## src/rtl/core_frame_receiver_pkg.sv

```systemverilog
// -----------------------------------------------------------------------------
// core_frame_receiver_pkg
//   Shared definitions for the instruction-load protocol between the Task
//   Scheduler and the per-core frame receivers: frame geometry defaults,
//   the receiver state encoding, and the slice macros that both ends use to
//   locate beats, instruction words and per-core R0 init values.
//   Optional feature macro used by the receiver: CORE_FRAME_RX_CHECK_EN.
// -----------------------------------------------------------------------------
`ifndef CORE_FRAME_RECEIVER_PKG_SV
`define CORE_FRAME_RECEIVER_PKG_SV

// Beat k of a frame inside a flattened frame vector.
`define CFR_BEAT_SLICE(k, bus_w)   ((k)*(bus_w)) +: (bus_w)
// Word j inside a beat or inside a flattened frame (LSB word first).
`define CFR_WORD_SLICE(j, insn_w)  ((j)*(insn_w)) +: (insn_w)
// R0 init value of core c inside the Init_R0 broadcast vector.
`define CFR_R0_SLICE(c, reg_w)     ((c)*(reg_w)) +: (reg_w)

package core_frame_receiver_pkg;

    localparam int CFR_NUM_CORES      = 4;
    localparam int CFR_INSN_LOAD_TIME = 4;
    localparam int CFR_INSN_BUS_W     = 64;
    localparam int CFR_INSN_W         = 16;
    localparam int CFR_CNT_W          = 2;
    localparam int CFR_REG_W          = 8;
    localparam int CFR_NWORDS         = CFR_INSN_LOAD_TIME * CFR_INSN_BUS_W / CFR_INSN_W;

    typedef enum logic [1:0] {
        ST_IDLE  = 2'd0,
        ST_LOAD  = 2'd1,
        ST_RUN   = 2'd2,
        ST_DRAIN = 2'd3
    } cfr_state_e;

    // Number of instruction words carried by one frame.
    function automatic int cfr_nwords(input int load_time, input int bus_w, input int insn_w);
        return load_time * bus_w / insn_w;
    endfunction

endpackage

`endif

```

## src/rtl/core_frame_buf.sv

```systemverilog
// -----------------------------------------------------------------------------
// core_frame_buf
//   Frame storage: INSN_LOAD_TIME x INSN_BUS_W register file. One beat write
//   port (indexed by bus beat) and one combinational word read port (indexed
//   by the word position inside the frame). Contents are not reset.
//   Ports:
//     clk       clock
//     we_i      write enable for one beat
//     waddr_i   beat index
//     wdata_i   beat data
//     raddr_i   word index within the frame
//     rdata_o   selected instruction word
// -----------------------------------------------------------------------------
module core_frame_buf
    import core_frame_receiver_pkg::*;
#(
    parameter int INSN_LOAD_TIME = CFR_INSN_LOAD_TIME,
    parameter int INSN_BUS_W     = CFR_INSN_BUS_W,
    parameter int INSN_W         = CFR_INSN_W,
    parameter int CNT_W          = CFR_CNT_W,
    parameter int PC_W           = $clog2(cfr_nwords(INSN_LOAD_TIME, INSN_BUS_W, INSN_W))
) (
    input  logic                  clk,
    input  logic                  we_i,
    input  logic [CNT_W-1:0]      waddr_i,
    input  logic [INSN_BUS_W-1:0] wdata_i,
    input  logic [PC_W-1:0]       raddr_i,
    output logic [INSN_W-1:0]     rdata_o
);

    logic [INSN_BUS_W-1:0]                mem_q [INSN_LOAD_TIME];
    logic [INSN_LOAD_TIME*INSN_BUS_W-1:0] flat_s;

    // Beat write port.
    always_ff @(posedge clk) begin
        if (we_i) begin
            mem_q[waddr_i] <= wdata_i;
        end
    end

    // Flatten beats so that word n sits at bits [n*INSN_W +: INSN_W].
    always_comb begin
        flat_s = '0;
        for (int k = 0; k < INSN_LOAD_TIME; k++) begin
            flat_s[`CFR_BEAT_SLICE(k, INSN_BUS_W)] = mem_q[k];
        end
    end

    assign rdata_o = flat_s[`CFR_WORD_SLICE(raddr_i, INSN_W)];

endmodule

```

## src/rtl/core_frame_receiver.sv

```systemverilog
// -----------------------------------------------------------------------------
// core_frame_receiver
//   Core-side end of the Task Scheduler instruction-load protocol. Captures a
//   multi-beat frame while Start[CORE_ID] is high, latches the optional R0
//   init value, then issues the frame's words through a valid/ready fetch
//   port until the pipeline reports core_done.
//   Optional feature (macro CORE_FRAME_RX_CHECK_EN): sticky protocol error
//   detection on err, with strict beat sequencing. Without it err is 0.
//   Ports:
//     clk, reset        clock, synchronous active-high reset
//     start             Start vector (bit CORE_ID used)
//     insn_load_cnt     beat index of insn_data
//     insn_data         frame beat
//     init_r0_vect      per-core R0 init enable
//     init_r0           per-core R0 init values
//     ready             high when a frame may be loaded
//     fetch_valid/insn/pc, fetch_ready   instruction issue handshake
//     core_done         pipeline finished the frame
//     r0_load, r0_value one-cycle R0 write request and its value
//     err               sticky protocol error
// -----------------------------------------------------------------------------
module core_frame_receiver
    import core_frame_receiver_pkg::*;
#(
    parameter int CORE_ID        = 0,
    parameter int NUM_CORES      = CFR_NUM_CORES,
    parameter int INSN_LOAD_TIME = CFR_INSN_LOAD_TIME,
    parameter int INSN_BUS_W     = CFR_INSN_BUS_W,
    parameter int INSN_W         = CFR_INSN_W,
    parameter int CNT_W          = CFR_CNT_W,
    parameter int REG_W          = CFR_REG_W,
    // Derived; not meant to be overridden.
    parameter int NWORDS         = cfr_nwords(INSN_LOAD_TIME, INSN_BUS_W, INSN_W),
    parameter int PC_W           = $clog2(NWORDS)
) (
    input  logic                       clk,
    input  logic                       reset,
    input  logic [NUM_CORES-1:0]       start,
    input  logic [CNT_W-1:0]           insn_load_cnt,
    input  logic [INSN_BUS_W-1:0]      insn_data,
    input  logic [NUM_CORES-1:0]       init_r0_vect,
    input  logic [NUM_CORES*REG_W-1:0] init_r0,
    output logic                       ready,
    output logic                       fetch_valid,
    output logic [INSN_W-1:0]          fetch_insn,
    output logic [PC_W-1:0]            fetch_pc,
    input  logic                       fetch_ready,
    input  logic                       core_done,
    output logic                       r0_load,
    output logic [REG_W-1:0]           r0_value,
    output logic                       err
);

    // Beat counter holds up to INSN_LOAD_TIME, hence one extra bit.
    localparam int                 BCNT_W          = CNT_W + 1;
    localparam logic [BCNT_W-1:0]  BEATS_PER_FRAME = BCNT_W'(INSN_LOAD_TIME);
    localparam logic [PC_W-1:0]    PC_LAST         = PC_W'(NWORDS - 1);

    cfr_state_e        state_q, state_d;
    logic              ready_q, ready_d;
    logic              fetch_valid_q, fetch_valid_d;
    logic [PC_W-1:0]   fetch_pc_q, fetch_pc_d;
    logic              r0_load_q, r0_load_d;
    logic              r0_en_q, r0_en_d;
    logic [REG_W-1:0]  r0_value_q, r0_value_d;
    logic [BCNT_W-1:0] beat_cnt_q, beat_cnt_d;

    logic              st_s;
    logic              r0_en_in_s;
    logic [REG_W-1:0]  r0_in_s;
    logic              buf_we_s;
    logic              beat_ok_s;
    logic              run_enter_s;
    logic              go_idle_s;
    logic              proto_err_s;
    logic [INSN_W-1:0] rd_word_s;
    logic              unused_ok_s;

    assign st_s        = start[CORE_ID];
    assign r0_en_in_s  = init_r0_vect[CORE_ID];
    assign r0_in_s     = init_r0[`CFR_R0_SLICE(CORE_ID, REG_W)];
    assign unused_ok_s = ^{start, init_r0_vect, init_r0, proto_err_s};

    core_frame_buf #(
        .INSN_LOAD_TIME (INSN_LOAD_TIME),
        .INSN_BUS_W     (INSN_BUS_W),
        .INSN_W         (INSN_W),
        .CNT_W          (CNT_W),
        .PC_W           (PC_W)
    ) u_buf (
        .clk     (clk),
        .we_i    (buf_we_s),
        .waddr_i (insn_load_cnt),
        .wdata_i (insn_data),
        .raddr_i (fetch_pc_q),
        .rdata_o (rd_word_s)
    );

    // Next-state and output-register logic for the load/run FSM.
    always_comb begin
        state_d       = state_q;
        ready_d       = ready_q;
        fetch_valid_d = fetch_valid_q;
        fetch_pc_d    = fetch_pc_q;
        r0_load_d     = 1'b0;
        r0_en_d       = r0_en_q;
        r0_value_d    = r0_value_q;
        beat_cnt_d    = beat_cnt_q;
        buf_we_s      = 1'b0;
        beat_ok_s     = 1'b0;
        run_enter_s   = 1'b0;
        go_idle_s     = 1'b0;
        proto_err_s   = 1'b0;

        case (state_q)
            ST_IDLE: begin
                if (st_s) begin
`ifdef CORE_FRAME_RX_CHECK_EN
                    beat_ok_s   = (insn_load_cnt == {CNT_W{1'b0}});
                    proto_err_s = !beat_ok_s;
`else
                    beat_ok_s   = 1'b1;
`endif
                end else begin
                    beat_ok_s   = 1'b0;
                end
                if (beat_ok_s) begin
                    buf_we_s   = 1'b1;
                    r0_en_d    = r0_en_in_s;
                    r0_value_d = r0_in_s;
                    beat_cnt_d = BCNT_W'(1);
                    if (BCNT_W'(1) == BEATS_PER_FRAME) begin
                        run_enter_s = 1'b1;
                    end else begin
                        state_d = ST_LOAD;
                    end
                end else begin
                    state_d = ST_IDLE;
                end
            end
            ST_LOAD: begin
                if (!st_s) begin
                    // Start withdrawn before the last beat: discard the frame.
                    go_idle_s = 1'b1;
`ifdef CORE_FRAME_RX_CHECK_EN
                    proto_err_s = 1'b1;
`endif
                end else begin
`ifdef CORE_FRAME_RX_CHECK_EN
                    // Beats written so far equals the index expected next.
                    beat_ok_s   = (insn_load_cnt == beat_cnt_q[CNT_W-1:0]);
                    proto_err_s = !beat_ok_s;
`else
                    beat_ok_s   = 1'b1;
`endif
                    if (beat_ok_s) begin
                        buf_we_s   = 1'b1;
                        beat_cnt_d = beat_cnt_q + BCNT_W'(1);
                        if (beat_cnt_d == BEATS_PER_FRAME) begin
                            run_enter_s = 1'b1;
                        end else begin
                            state_d = ST_LOAD;
                        end
                    end else begin
                        go_idle_s = 1'b1;
                    end
                end
            end
            ST_RUN: begin
`ifdef CORE_FRAME_RX_CHECK_EN
                proto_err_s = st_s;
`endif
                // core_done wins over a simultaneous handshake.
                if (core_done) begin
                    go_idle_s = 1'b1;
                end else if (fetch_valid_q && fetch_ready) begin
                    if (fetch_pc_q == PC_LAST) begin
                        fetch_valid_d = 1'b0;
                        state_d       = ST_DRAIN;
                    end else begin
                        fetch_pc_d = fetch_pc_q + PC_W'(1);
                    end
                end else begin
                    state_d = ST_RUN;
                end
            end
            ST_DRAIN: begin
`ifdef CORE_FRAME_RX_CHECK_EN
                proto_err_s = st_s;
`endif
                if (core_done) begin
                    go_idle_s = 1'b1;
                end else begin
                    state_d = ST_DRAIN;
                end
            end
            default: begin
                go_idle_s = 1'b1;
            end
        endcase

        if (run_enter_s) begin
            state_d       = ST_RUN;
            ready_d       = 1'b0;
            fetch_valid_d = 1'b1;
            fetch_pc_d    = {PC_W{1'b0}};
            r0_load_d     = r0_en_d;
        end else if (go_idle_s) begin
            state_d       = ST_IDLE;
            ready_d       = 1'b1;
            fetch_valid_d = 1'b0;
            fetch_pc_d    = {PC_W{1'b0}};
            beat_cnt_d    = {BCNT_W{1'b0}};
        end else begin
            beat_cnt_d    = beat_cnt_d;
        end
    end

    // State and output registers.
    always_ff @(posedge clk) begin
        if (reset) begin
            state_q       <= ST_IDLE;
            ready_q       <= 1'b1;
            fetch_valid_q <= 1'b0;
            fetch_pc_q    <= {PC_W{1'b0}};
            r0_load_q     <= 1'b0;
            r0_en_q       <= 1'b0;
            r0_value_q    <= {REG_W{1'b0}};
            beat_cnt_q    <= {BCNT_W{1'b0}};
        end else begin
            state_q       <= state_d;
            ready_q       <= ready_d;
            fetch_valid_q <= fetch_valid_d;
            fetch_pc_q    <= fetch_pc_d;
            r0_load_q     <= r0_load_d;
            r0_en_q       <= r0_en_d;
            r0_value_q    <= r0_value_d;
            beat_cnt_q    <= beat_cnt_d;
        end
    end

`ifdef CORE_FRAME_RX_CHECK_EN
    logic err_q;

    // Sticky protocol error, cleared only by reset.
    always_ff @(posedge clk) begin
        if (reset) begin
            err_q <= 1'b0;
        end else begin
            err_q <= err_q | proto_err_s;
        end
    end

    assign err = err_q;
`else
    assign err = 1'b0;
`endif

    assign ready       = ready_q;
    assign fetch_valid = fetch_valid_q;
    assign fetch_pc    = fetch_pc_q;
    // Word read is combinational from the buffer; forced to 0 when nothing is issued.
    assign fetch_insn  = fetch_valid_q ? rd_word_s : {INSN_W{1'b0}};
    assign r0_load     = r0_load_q;
    assign r0_value    = r0_value_q;

endmodule

```

## config.mk

```make
export PLATFORM = asap7
export DESIGN_NAME = core_frame_receiver
export DESIGN_NICKNAME = d
export VERILOG_FILES = /design/src/rtl/core_frame_receiver_pkg.sv /design/src/rtl/core_frame_buf.sv /design/src/rtl/core_frame_receiver.sv
export SDC_FILE = /design/constraint.sdc
export NUM_CORES = 1
export LEC_CHECK = 0
export ABC_AREA = 1
export ABC_CLOCK_PERIOD_IN_PS = 625
export BUFFER_PORTS_ARGS = -buffer_cell BUFx3_ASAP7_75t_R
export CAP_MARGIN = 25
export CORE_MARGIN = 1
export CORE_UTILIZATION = 40
export CORNER = TC
export CTS_CLUSTER_DIAMETER = 40
export DETAILED_ROUTE_END_ITERATION = 10
export SYNTH_ARGS = -nofsm -noshare
export SYNTH_HDL_FRONTEND = slang
export SYNTH_SLANG_ARGS = --single-unit
```

## constraint.sdc

```tcl
# times in ps, capacitances in fF
create_clock -name clk -period 625 [get_ports clk]
set_input_delay 31.25 -clock clk [delete_from_list [all_inputs] [get_ports clk]]
set_output_delay 31.25 -clock clk [all_outputs]
set_load 3 [all_outputs]
```

After elaboration in Yosys (flattened, before gate mapping)

Memories as Yosys holds them, arrays and structs flattened.
Cells that the tools add are included.

Register bits after elaboration: 21
Memory bits (writable): 256
Output and inout bits: 32
Word-level logic and storage cells: 84
Memories: 1

Add/sub/neg operators: 2
Equality and inequality tests: 16
Shifts and indexed selects: 1
Mux-type cells: 38
Bitwise operators: 3
Reduce and logical (&&, ||, !) cells: 14

Memories:

| memory      | depth | width | rd ports | clocked after Yosys merged registers in | wr ports | line                 | source |
|---|---|---|---|---|---|---|---|
| u_buf.mem_q | 4     | 64    | 4        | 0                                       | 1        | core_frame_buf.sv:31 | `logic [INSN_BUS_W-1:0] mem_q [INSN_LOAD_TIME];` |

Operator list:

| operator                                                        | count |
|---|---|
| 256-bit by 9-bit variable part select with 16-bit output        | 1 |
| 1-bit 2-to-1 mux                                                | 21 |
| 16-bit 2-to-1 mux                                               | 1 |
| 2-bit 2-to-1 mux                                                | 8 |
| 4-bit != test, second input constant                            | 4 |
| 3-bit 2-to-1 mux                                                | 4 |
| 5-bit AND reduction                                             | 2 |
| 3-bit nonzero test                                              | 3 |
| 2-bit != test, second input constant                            | 4 |
| 2-bit one-hot mux with 4 select lines                           | 1 |
| 4-bit AND reduction                                             | 2 |
| 3-bit one-hot mux with 2 select lines                           | 1 |
| 5-bit != test, second input constant                            | 1 |
| 4-bit by 1-bit adder with 4-bit output, second input constant   | 1 |
| 2-bit equality test, second input constant                      | 2 |
| 4-bit equality test, second input constant                      | 1 |
| 1-bit one-hot mux with 2 select lines                           | 2 |
| 2-bit OR reduction                                              | 2 |
| 3-bit by 1-bit adder with 3-bit output, second input constant   | 1 |
| 3-bit equality test, second input constant                      | 1 |
| 3-bit by 1-bit != test with 1-bit output, second input constant | 1 |
| 3-bit != test, second input constant                            | 1 |
| 1-bit NOT                                                       | 3 |
| 3-bit OR reduction                                              | 1 |
| other kinds (5)                                                 | 5 |

Longest topological paths before layout

Gate-level depths: netlist (run 1).

Word-level depth: 7
Depth in mapped cells: 9

Cells and area by module

A second synthesis (run 1) with hierarchy kept.

Cell total of the unflattened synthesis: 1494
Area total of the unflattened synthesis: 196.888 µm²

By module, submodules not included:

| module              | times used | cells an instance | area each (µm²) | seq. area each (µm²) |
|---|---|---|---|---|
| core_frame_buf      | 1          | 1352              | 179.028         | 74.650 |
| core_frame_receiver | 1          | 142               | 17.860          | 6.124 |

Worst setup path before layout (run 1)

No wires, ideal clock.

Kind: register to output
Start point: reg fetch_pc_q[0] (netlist: fetch_pc[0])
End point: out fetch_insn[6]
Arrival: 205.7 ps
Data required time: 593.8 ps
Path slack: 388.0 ps
Stages on the path, launching flop included: 10
Path buffers: 3
Cells stage by stage: DFFHQNx1 BUFx6f INVx6 BUFx12f BUFx6f NOR2x1 OAI21x1 AOI21x1 OAI21x1 AOI21x1

Longest elaborated chain between the ends: 2

Ends and longest elaborated chain:

| what                                                     | line                       | source |
|---|---|---|
| start, declared                                          | core_frame_receiver.sv:62  | `logic [PC_W-1:0] fetch_pc_q, fetch_pc_d;` |
| start signal, assigned                                   | core_frame_receiver.sv:225 | `fetch_pc_q <= {PC_W{1'b0}};` |
| start signal, assigned                                   | core_frame_receiver.sv:234 | `fetch_pc_q <= fetch_pc_d;` |
| 256-bit by 9-bit variable part select with 16-bit output | core_frame_buf.sv:49       | `` assign rdata_o = flat_s[`CFR_WORD_SLICE(raddr_i, INSN_W)]; `` |
| 16-bit 2-to-1 mux                                        | core_frame_receiver.sv:263 | `assign fetch_insn = fetch_valid_q ? rd_word_s : {INSN_W{1'b0}};` |
| end, declared                                            | core_frame_receiver.sv:45  | `output logic [INSN_W-1:0] fetch_insn,` |

No other way between the ends.

Worst setup path in the final report (run 1)

Start point: reg fetch_pc_q[0] (netlist: fetch_pc[0])
End point: out fetch_insn[1]

The elaborated chain is that of the path after synthesis.

==> results.md, run 1 <==
- Status: finished, final reports clean
- Crit-path cells: BUFx10 > NOR2x1 > OAI21x1 > AOI21x1 > OAI21x1 > AOI21x1 > BUFx3
- Yosys warnings: 1
- Boundary Pins: about 140
- Worst relative slew slack: 0.256
- Worst-Skew Late Latency: 86 ps
- Area contributors post-synth: DFFHQNx1 (39%), OA21x2 (13%), NOR2x1 (11%)
- Final period utilization: 0.838
- Std cell rows: slightly above 80
- Clock Skew: roughly 5.6 ps
- Leak Pwr: approximately 190 nW
- Min Tclk post-route: ~520 ps
- Total power: roughly 0.0014 W
- DRC: 0
- Setup Viol. Count Final: 0
- FF+latch count, synth: around 280
- Post-Route Setup TNS: 0 ps
- Worst Setup Start Kind: register
- CORE AREA: roughly 500 µm²
- Final Hold Viols: 0
- CTS Buffer Depth: 3
- Slew Limit Fails: 0
- DRT Pass-1 Iters: 4
- Starting density of the core: 0.405
- CP Capture Type: primary output
- Pin count of the biggest net entering global routing: 89
- Async SR Flop Fraction: 0
- Drt initial violations: 144
- Setup CP Type: register to primary output
- WL M3: 2160 µm
- Fraction of layout cells with a size suffix above 1: 0.355
- Die area: 607 µm²
- Critical Path AT: between 400 and 500 ps
- Die W: approximately 25 µm
- Worst slew pin tran: roughly 240 ps
- H-tree depth: 1
- CTS tree: built
- CP endpoint: fetch_insn[1]
- Yosys top cell by area: DFFHQNx1
- Finished Core Util: 0.442
- Reg2Reg Launch Point: state_q[1]
- Highest net fanout along the worst path: between 80 and 90
- WL M4: ~340 µm
- Wirelength per Cell: approximately 2.4 µm
- Overall routing resource usage: 0.0899
- Mean Syn Cell Area: between 0.1 and 0.15 µm²
- Max-cap violations: 0
- Worst hold margin: 2.99 ps
- Post-CTS setup buffers: 0
- Port Buf Inserts: 110
- Total CTS buffers: 17
- Synth unique cells: 30
- Clk slew on worst S/H paths: roughly 17 ps
- Cell Area, Synth: between 200 and 250 µm²
- Reg area: 80.8 µm²
- R2r setup slk: between 200 and 250 ps
- Gate Count Post-Synth: 1498
- Slowest CP cell: DFFHQNx3
- Global route total overflow: 0
- DR vias/cell: slightly above 7
- Diode count: 0
- Top_reg_cell synth: DFFHQNx1
- Syn nets: around 1600
- Remaining antenna violation count: 0
- CP max stage delay: approximately 110 ps
- Cell Pwr Density: 6380 mW/mm²
- Area growth, synth to finish: 9.13%
- Die H: ~25 µm
- DRT Wirelength: ~4500 µm
- WL M2: 1890 µm
- RSZ-0062 raised after global routing: false
- CTS root buf: BUFx8
- Fill count: approximately 2600
- Synth top area share: 0.394
- GPL Wtd Cong: ~0.55
- Fmax: around 1.9 GHz
- Nets: between 1500 and 2000
- Req. time, crit path: between 500 and 600 ps
- Cells on worst reg2reg path: 5
- Routed vias: ~13000
- # clock sinks: around 280
- First-pass GRT wire length: approximately 7000 µm
- Max IR drop VDD: roughly 2.1 mV
- Post-synthesis sequential area ratio: 0.394
- Worst min path class: primary input to register
- Multi-input logic area: around 110 µm²
- Critical path origin: fetch_pc[0]
- RR Endpoint: u_buf.mem_q[0][39]
- DP Wirelength: 3030 µm
- Vias in the first global route: around 12000
-- timing repair --
item,in CTS,in global routing
gates resized for setup,0,0
hold endpoints to repair,271,9
hold buffers,147,5
-- per-layer routing --
layer	GRT usage	vias up	share of wire
M4	0.0267	89	0.075
M3	0.179	472	0.48
M2	0.215	7475	0.42
M5	0.0169	0	0.029
M7	0	-	0
M1	-	5278	-
M6	0	0	0
-- through the flow --
stage                     cells  worst slack (ps)  cell area (µm²)
after CTS                  1854               119              223
after global placement     1678               219              206
final                      1859               101              224
after floorplan            1498               388              205
after detailed placement   1678               213              206
after global routing       1859              93.7              224
-- cells in the final DEF (no fill, tap or decap), types with 3 or more instances in the layout --
master / instances
BUFx2: 154
NAND2x1: 262
NAND2x2: 4
AO21x1: 6
NOR2x1: 265
OA21x2: 258
AOI21x1: 86
NAND3x1: 3
BUFx16f: 14
OA211x2: 10
BUFx6f: 11
OR3x1: 8
DFFHQNx1: 274
OAI21x1: 161
BUFx10: 6
INVx3: 4
INVx1: 21
AND2x2: 5
BUFx8: 3
BUFx3: 118
-- state kept, by name (all words and copies together), names as in the netlist --
| register | flops |
|---|---|
| u_buf.mem_q | 256 |
| r0_value | 8 |
| fetch_pc | 4 |
| beat_cnt_q | 3 |
| state_q | 2 |
| fetch_valid | 1 |
| r0_en_q | 1 |
| r0_load | 1 |
| ready | 1 |
-- cell usage after synthesis (10+ instances only) --
library cell / instances
DFFHQNx1: 277
NOR2x1: 265
NAND2x1: 262
OA21x2: 258
OAI21x1: 161
AOI21x1: 86
BUFx6f: 39
BUFx12f: 22
BUFx3: 22
INVx1: 21
BUFx2: 20
BUFx4f: 12
OA211x2: 10
-- cell families after synthesis --
group,Yosys count,synth area share
compound gates,522,0.278
xor+xnor,2,0.00157
buf+inv,143,0.0868
flops,277,0.394
other cells,1,0.000214
simple gates,553,0.239
-- report_power, final --
| part | internal [W] | leakage, nW | switching (W) |
|---|---|---|---|
| registers | 0.000658 | 63.0 | 0.0000730 |
| clock network | 0.000205 | 9.90 | 0.000194 |
| logic | 0.000178 | 121 | 0.000117 |
| total | 0.00104 | 193 | 0.000384 |
-- worst max-delay path: cells and delay by family, from the launching register on --
family                 cells  cell delay (ps)
DFF                        1              112
buffers and inverters      2               92
and+or+nand+nor            1               44
AOI/OAI and AO/OA          4               83
-- area by class of cell --
type                    count  area share
repair buffers            284       0.106
well taps                 166      0.0217
clock inverters             5     0.00320
clock buffers              24      0.0269
inverters                  25     0.00548
tie cells                   1    0.000196
flip-flops and latches    277       0.362
multi-input cells        1077       0.475
-- how the worst min path moves through the flow --
| stage | from | slack (ps) | to | cells after the start |
|---|---|---|---|---|
| after floorplan | insn_data[0] | 42 | u_buf.mem_q[2][0] | 1 |
| after global placement | reset | 50 | state_q[1] | 2 |
| after detailed placement | reset | 50 | state_q[1] | 2 |
| after CTS | insn_data[21] | 0.3 | u_buf.mem_q[2][21] | 4 |
| after global routing | insn_data[22] | 0.002 | u_buf.mem_q[1][22] | 4 |
| final | insn_data[5] | 3 | u_buf.mem_q[1][5] | 4 |
Power figures use the tool's default switching activity.
==> inputs of run 2 (changes only) <==
--- a/config.mk
+++ b/config.mk
@@ -6,7 +6,7 @@
 export NUM_CORES = 1
 export LEC_CHECK = 0
 export ABC_AREA = 1
-export ABC_CLOCK_PERIOD_IN_PS = 625
+export ABC_CLOCK_PERIOD_IN_PS = 420
 export BUFFER_PORTS_ARGS = -buffer_cell BUFx3_ASAP7_75t_R
 export CAP_MARGIN = 25
 export CORE_MARGIN = 1
==> constraint.sdc (replaced) <==
# times in ps, capacitances in fF
create_clock -name clk -period 420 [get_ports clk]
set_input_delay 21 -clock clk [delete_from_list [all_inputs] [get_ports clk]]
set_output_delay 21 -clock clk [all_outputs]
set_load 3 [all_outputs]
==> results.md, run 2 (synthesis gave the netlist of run 1 again) <==
- Status: finished, final reports clean
- Die W: 24.6 µm (unchanged)
- DRT Wirelength: 4510 µm (-0.22%)
- Number of flip-flops in the largest register: 256 (unchanged)
- Top reg by flops: u_buf.mem_q
- Boundary Pins: 142 (unchanged)
- GPL Wtd Cong: 0.549 (+0.40%)
- Finished Core Util: 0.466 (+0.0243)
- Drt initial violations: 189 (+31%)
- Final period utilization: 0.992
- Pin count of the biggest net entering global routing: 101 (+13%)
- RSZ-0062 raised after global routing: true
- Starting density of the core: 0.405 (unchanged)
- Worst-Skew Late Latency: 86 ps (about the same)
- Global route total overflow: 0 (unchanged)
- Commonest non-fill, non-tap cells in the layout: BUFx2 (284), DFFHQNx1 (274), NAND2x1 (262)
- Post-CTS setup buffers: 0 (unchanged)
- Port Buf Inserts: 110 (unchanged)
- Nets: 1929 (+7.6%)
- CTS tree: built
- Highest net fanout along the worst path: 100 (+14%)
- DP Wirelength: 3010 µm (-0.77%)
- DR vias/cell: 6.93 (-3.3%)
- Remaining antenna violation count: 0 (unchanged)
- Area growth, synth to finish: 15.1%
- Worst relative slew slack: 0.308 (+0.0524)
- Overall routing resource usage: 0.0896 (-0.000303)
- Cell Pwr Density: 9440 mW/mm² (+48%)
- Slew Limit Fails: 0 (unchanged)
- Min Tclk post-route: around 420 ps
- Routed vias: 13800 (+3.7%)
- Req. time, crit path: 399 ps (-195 ps)
- Clock Skew: 7.66 ps (+2.02 ps)
- Fmax: roughly 2.4 GHz
- Max-cap violations: 0 (unchanged)
- H-tree depth: 1 (unchanged)
- DRC: 0 (unchanged)
- Setup CP Type: register to primary output
- Worst hold margin: 2.52 ps (-0.470 ps)
- Worst slew pin tran: 221 ps (-16.8 ps)
- DRT Pass-1 Iters: 5 (+1)
- Worst Setup Start Kind: register
- Diode count: 0 (unchanged)
- Std cell rows: 83 (unchanged)
- Final Hold Viols: 0 (unchanged)
- Fraction of layout cells with a size suffix above 1: 0.411 (+0.0558)
- CORE AREA: 506 µm² (unchanged)
- Critical Path AT: 396 ps (-97 ps)
- First-pass GRT wire length: 7020 µm (+0.69%)
- Vias in the first global route: 12900 (+4.8%)
- CP Capture Type: primary output
- Clk slew on worst S/H paths: 17 ps (about the same)
- Setup Viol. Count Final: 0 (unchanged)
- Die area: 607 µm² (unchanged)
- Worst min path class: primary input to register
- Wirelength per Cell: 2.26 µm (-7.0%)
- Max IR drop VDD: 4.02 mV (+88%)
- Most common cell after layout, fill and taps aside: BUFx2
- Leak Pwr: 209 nW (+8.1%)
- Die H: 24.6 µm (unchanged)
- CTS Buffer Depth: 3 (unchanged)
- # clock sinks: 277 (unchanged)
- Total CTS buffers: 17 (unchanged)
- CTS root buf: BUFx8
[run 2: cell types whose count changed in the layout (fill, tap and decap cells not counted), moves of 2 or more]
cell and delta:
NOR2x1 -15, BUFx2 +130, INVx3 -2, BUFx24 +6
NOR2x2 +15, BUFx3 +4, BUFx10 -3
[run 2: power by group]
group	internal [W]	total [W]	leakage, nW	switching [W]
clock	0.000372	0.000653	11.6	0.000281
combinational	0.000296	0.000481	134	0.000184
sequential	0.000980	0.00109	63.0	0.000112
total	0.00165	0.00223	209	0.000577
[run 2: layout make-up]
| type | count | area, µm² |
|---|---|---|
| inverters | 25 | 1.22 |
| clock inverters | 2 | 0.175 |
| well taps | 166 | 4.84 |
| fillers | 2555 | 270 |
| clock buffers | 26 | 7.30 |
| flip-flops and latches | 277 | 80.8 |
| repair buffers | 420 | 34.3 |
| tie cells | 1 | 0.0437 |
| multi-input cells | 1077 | 107 |
[run 2: metal layers]
layer / vias up / global-route usage / share of wire / wire [µm]
M4: 79 / 0.0203 / 0.064 / 290
M3: 492 / 0.183 / 0.49 / 2210
M6: 0 / 0 / 0 / 0
M1: 5549 / - / - / -
M7: - / 0 / 0 / 0
M5: 0 / 0.0165 / 0.024 / 110
M2: 7691 / 0.215 / 0.42 / 1900
[run 2: repair_timing]
| action | 4_1_cts | 5_1_grt |
|---|---|---|
| hold buffers | 280 | 1 |
| gates resized for setup | 1 | 19 |
| endpoints found under the setup margin | 6 | 15 |
| pin swaps | 0 | 2 |
| endpoints found under the hold margin | 276 | 1 |
[run 2: metrics by stage]
step	cells	power (W)	setup TNS, ps	instance area (µm²)	worst slack [ps]
after floorplan	1498	0.00148	0	205	186
after CTS	1993	0.00223	0	235	5.43
after global placement	1685	0.00152	0	207	88.9
after detailed placement	1685	0.00152	0	207	88.7
final	1994	0.00223	0	236	3.44
after global routing	1994	0.00229	-45.4	236	-5.49
[run 2: final timing paths]
kind                  from                 end  slack, ps  cells past startpoint
max reg2reg     state_q[1]  u_buf.mem_q[0][46]         58                      6
min          insn_data[60]  u_buf.mem_q[0][60]          3                      4
min reg2reg          ready               ready         55                      1
max            fetch_pc[0]       fetch_insn[8]          3                      7
[run 2: worst max-delay path, cell delays in order (launching register included)]
cell	delay (ps)
DFFHQNx3	77
BUFx24	46
NOR2x1	37
OAI21x1	26
AOI21x1	14
OAI21x1	21
AOI21x1	14
BUFx3	28
==> inputs of run 3 (changes only) <==
--- a/config.mk
+++ b/config.mk
@@ -14,6 +14,7 @@
 export CORNER = TC
 export CTS_CLUSTER_DIAMETER = 40
 export DETAILED_ROUTE_END_ITERATION = 10
+export SKIP_CTS_REPAIR_TIMING = 1
 export SYNTH_ARGS = -nofsm -noshare
 export SYNTH_HDL_FRONTEND = slang
 export SYNTH_SLANG_ARGS = --single-unit
==> constraint.sdc (replaced) <==
# times in ps, capacitances in fF
create_clock -name clk -period 420 [get_ports clk]
set_input_delay 21 -clock clk [delete_from_list [all_inputs] [get_ports clk]]
set_output_delay 21 -clock clk [all_outputs]
set_load 0.5 [all_outputs]
==> results.md, run 3 (synthesis gave the netlist of run 1 again) <==
- CP max stage delay: 84 ps (+7 ps)
- GPL Wtd Cong: 0.550 (about the same)
- Final period utilization: 0.975 (-0.0171)
- DR vias/cell: 6.95 (+0.37%)
- Boundary Pins: 142 (unchanged)
- Routed vias: 13900 (+0.37%)
- Setup CP Type: register to primary output
- Sequential fraction of design power: 0.514 (+0.023)
- Die H: 24.6 µm (unchanged)
- Reg2Reg Launch Point: state_q[1]
- Die W: 24.6 µm (unchanged)
- Nets: 1930 (+0.052%)
- Drt initial violations: 196 (+3.7%)
- Setup Viol. Count Final: 0 (unchanged)
- DP Wirelength: 2940 µm (-2.4%)
- CP Capture Type: primary output
- Hold Crit Endpoint: u_buf.mem_q[2][32]
- Cell Pwr Density: 9020 mW/mm² (-4.4%)
- RR Endpoint: u_buf.mem_q[1][10]
- Highest net fanout along the worst path: 34 (-66%)
- # clock sinks: 277 (unchanged)
- Clock Skew: 8.67 ps (+1.01 ps)
- Leak Pwr: 210 nW (+0.59%)
- CTS tree: built
- Overall routing resource usage: 0.0858 (-0.00373)
- Switching share of total power: 0.268 (+0.00863)
- H-tree depth: 1 (unchanged)
- Finished Core Util: 0.467 (+0.000548)
- Cells after DPL: 1686 (+0.059%)
- Port Buf Inserts: 110 (unchanged)
- Global route total overflow: 0 (unchanged)
- Pin count of the biggest net entering global routing: 134 (+33%)
- Cells on worst reg2reg path: 6 (unchanged)
- Wirelength per Cell: 2.27 µm (+0.18%)
- Hold Path Stages: 4 (unchanged)
- Status: finished, final reports clean
- Slew Limit Fails: 0 (unchanged)
- Max-cap violations: 0 (unchanged)
- Psw: 0.000570 W (-1.1%)
- Worst slew pin tran: 235 ps (+13.2 ps)
- R2r setup slk: 72 ps (+14 ps)
- Crit-path cells: BUFx24 > NOR2x2 > OAI21x1 > AOI21x1 > OAI21x1 > AOI21x1 > BUFx3
- Final Hold Viols: 0 (unchanged)
- Critical Path AT: 388 ps (-7 ps)
- DRC: 0 (unchanged)
- Worst min path class: primary input to register
- CP delay by family, top: flip-flops
- Worst Setup Start Kind: register
- Clock power share: 0.261 (-0.032)
- Fraction of layout cells with a size suffix above 1: 0.419 (+0.00821)
- CTS root buf: BUFx8
- CTS Buffer Depth: 3 (unchanged)
- Worst path bufs/invs: 2 (unchanged)
- Comb pwr share: 0.226 (+0.010)
- P_int: 0.00156 W (-5.4%)
- Finished Layout Cells: 1994 (unchanged)
- Req. time, crit path: 399 ps (about the same)
- Commonest non-fill, non-tap cells in the layout: BUFx2 (283), DFFHQNx1 (274), NAND2x1 (262)
- Total CTS buffers: 17 (unchanged)
- Worst-Skew Late Latency: 87 ps (about the same)
- Vias in the first global route: 11500 (-11%)
- Starting density of the core: 0.405 (unchanged)
- Clk slew on worst S/H paths: 18 ps (about the same)
- Std cell rows: 83 (unchanged)
- Most common cell after layout, fill and taps aside: BUFx2
- Number of flip-flops in the largest register: 256 (unchanged)
- RSZ-0062 raised after global routing: true
- Remaining antenna violation count: 0 (unchanged)
- Area growth, synth to finish: 15.3%
- DRT Wirelength: 4520 µm (+0.18%)
- Min Tclk post-route: 409 ps (-7.16 ps)
- Hold Crit Start: insn_data[32]
- Slowest CP cell: DFFHQNx3
- Worst relative slew slack: 0.267 (-0.0413)
- CORE AREA: 506 µm² (unchanged)
- Critical path origin: fetch_pc[0]
- Top reg by flops: u_buf.mem_q
- DRT Pass-1 Iters: 4 (-1)
- First-pass GRT wire length: 6610 µm (-5.9%)
- Worst hold margin: 2.67 ps (+0.143 ps)
- Fmax: 2.44 GHz (+1.7%)
- Max IR drop VDD: 3.01 mV (-25%)
- Diode count: 0 (unchanged)
- Die area: 607 µm² (unchanged)
- Fill count: 2603 (+1.9%)
-- run 3: power by group through the flow --
stage	Sequential [W]	Combinational (W)	Clock, W
6_report	0.00109	0.000480	0.000555
5_1_grt	0.00110	0.000505	0.000581
4_1_cts	0.00109	0.000414	0.000561
3_5_place_dp	0.00111	0.000412	0
3_3_place_gp	0.00111	0.000409	0
2_1_floorplan	0.00110	0.000373	0
-- run 3: per-stage QoR --
stage	instance area [µm²]	TNS, ps	setup slack, ps	total power, W
after floorplan	205	0	186	0.00148
after global placement	207	0	100	0.00152
after detailed placement	207	0	97.8	0.00152
after CTS	213	0	6.97	0.00207
after global routing	236	-1.26	-0.828	0.00219
final	236	0	10.6	0.00213
-- run 3: layer usage --
| layer | wire length (µm) | track usage | vias up |
|---|---|---|---|
| M5 | 88 | 0.0202 | 0 |
| M2 | 1890 | 0.196 | 7721 |
| M7 | 0 | 0 | - |
| M1 | - | - | 5550 |
| M4 | 316 | 0.0375 | 73 |
| M6 | 0 | 0 | 0 |
| M3 | 2220 | 0.167 | 518 |
-- run 3: layout make-up --
cell class | count | area, µm² | area share
tie cells | 1 | 0.0437 | 0.000185
clock buffers | 26 | 5.80 | 0.0246
multi-input cells | 1077 | 108 | 0.457
well taps | 166 | 4.84 | 0.0205
repair buffers | 421 | 34.9 | 0.148
flip-flops and latches | 277 | 80.8 | 0.342
clock inverters | 1 | 0.321 | 0.00136
inverters | 25 | 1.30 | 0.00550
-- run 3: how the worst max path moves through the flow --
stage,cells past startpoint,end,slack [ps]
after CTS,8,fetch_insn[7],7
after floorplan,6,u_buf.mem_q[0][26],186
after global placement,8,fetch_insn[2],100
final,7,fetch_insn[11],11
after global routing,8,fetch_insn[2],-0.8
after detailed placement,7,fetch_insn[9],98
-- run 3: tightest hold or removal path, stage by stage --
cell,delay (ps)
BUFx2,18
BUFx3,18
BUFx2,22
OA21x2,24
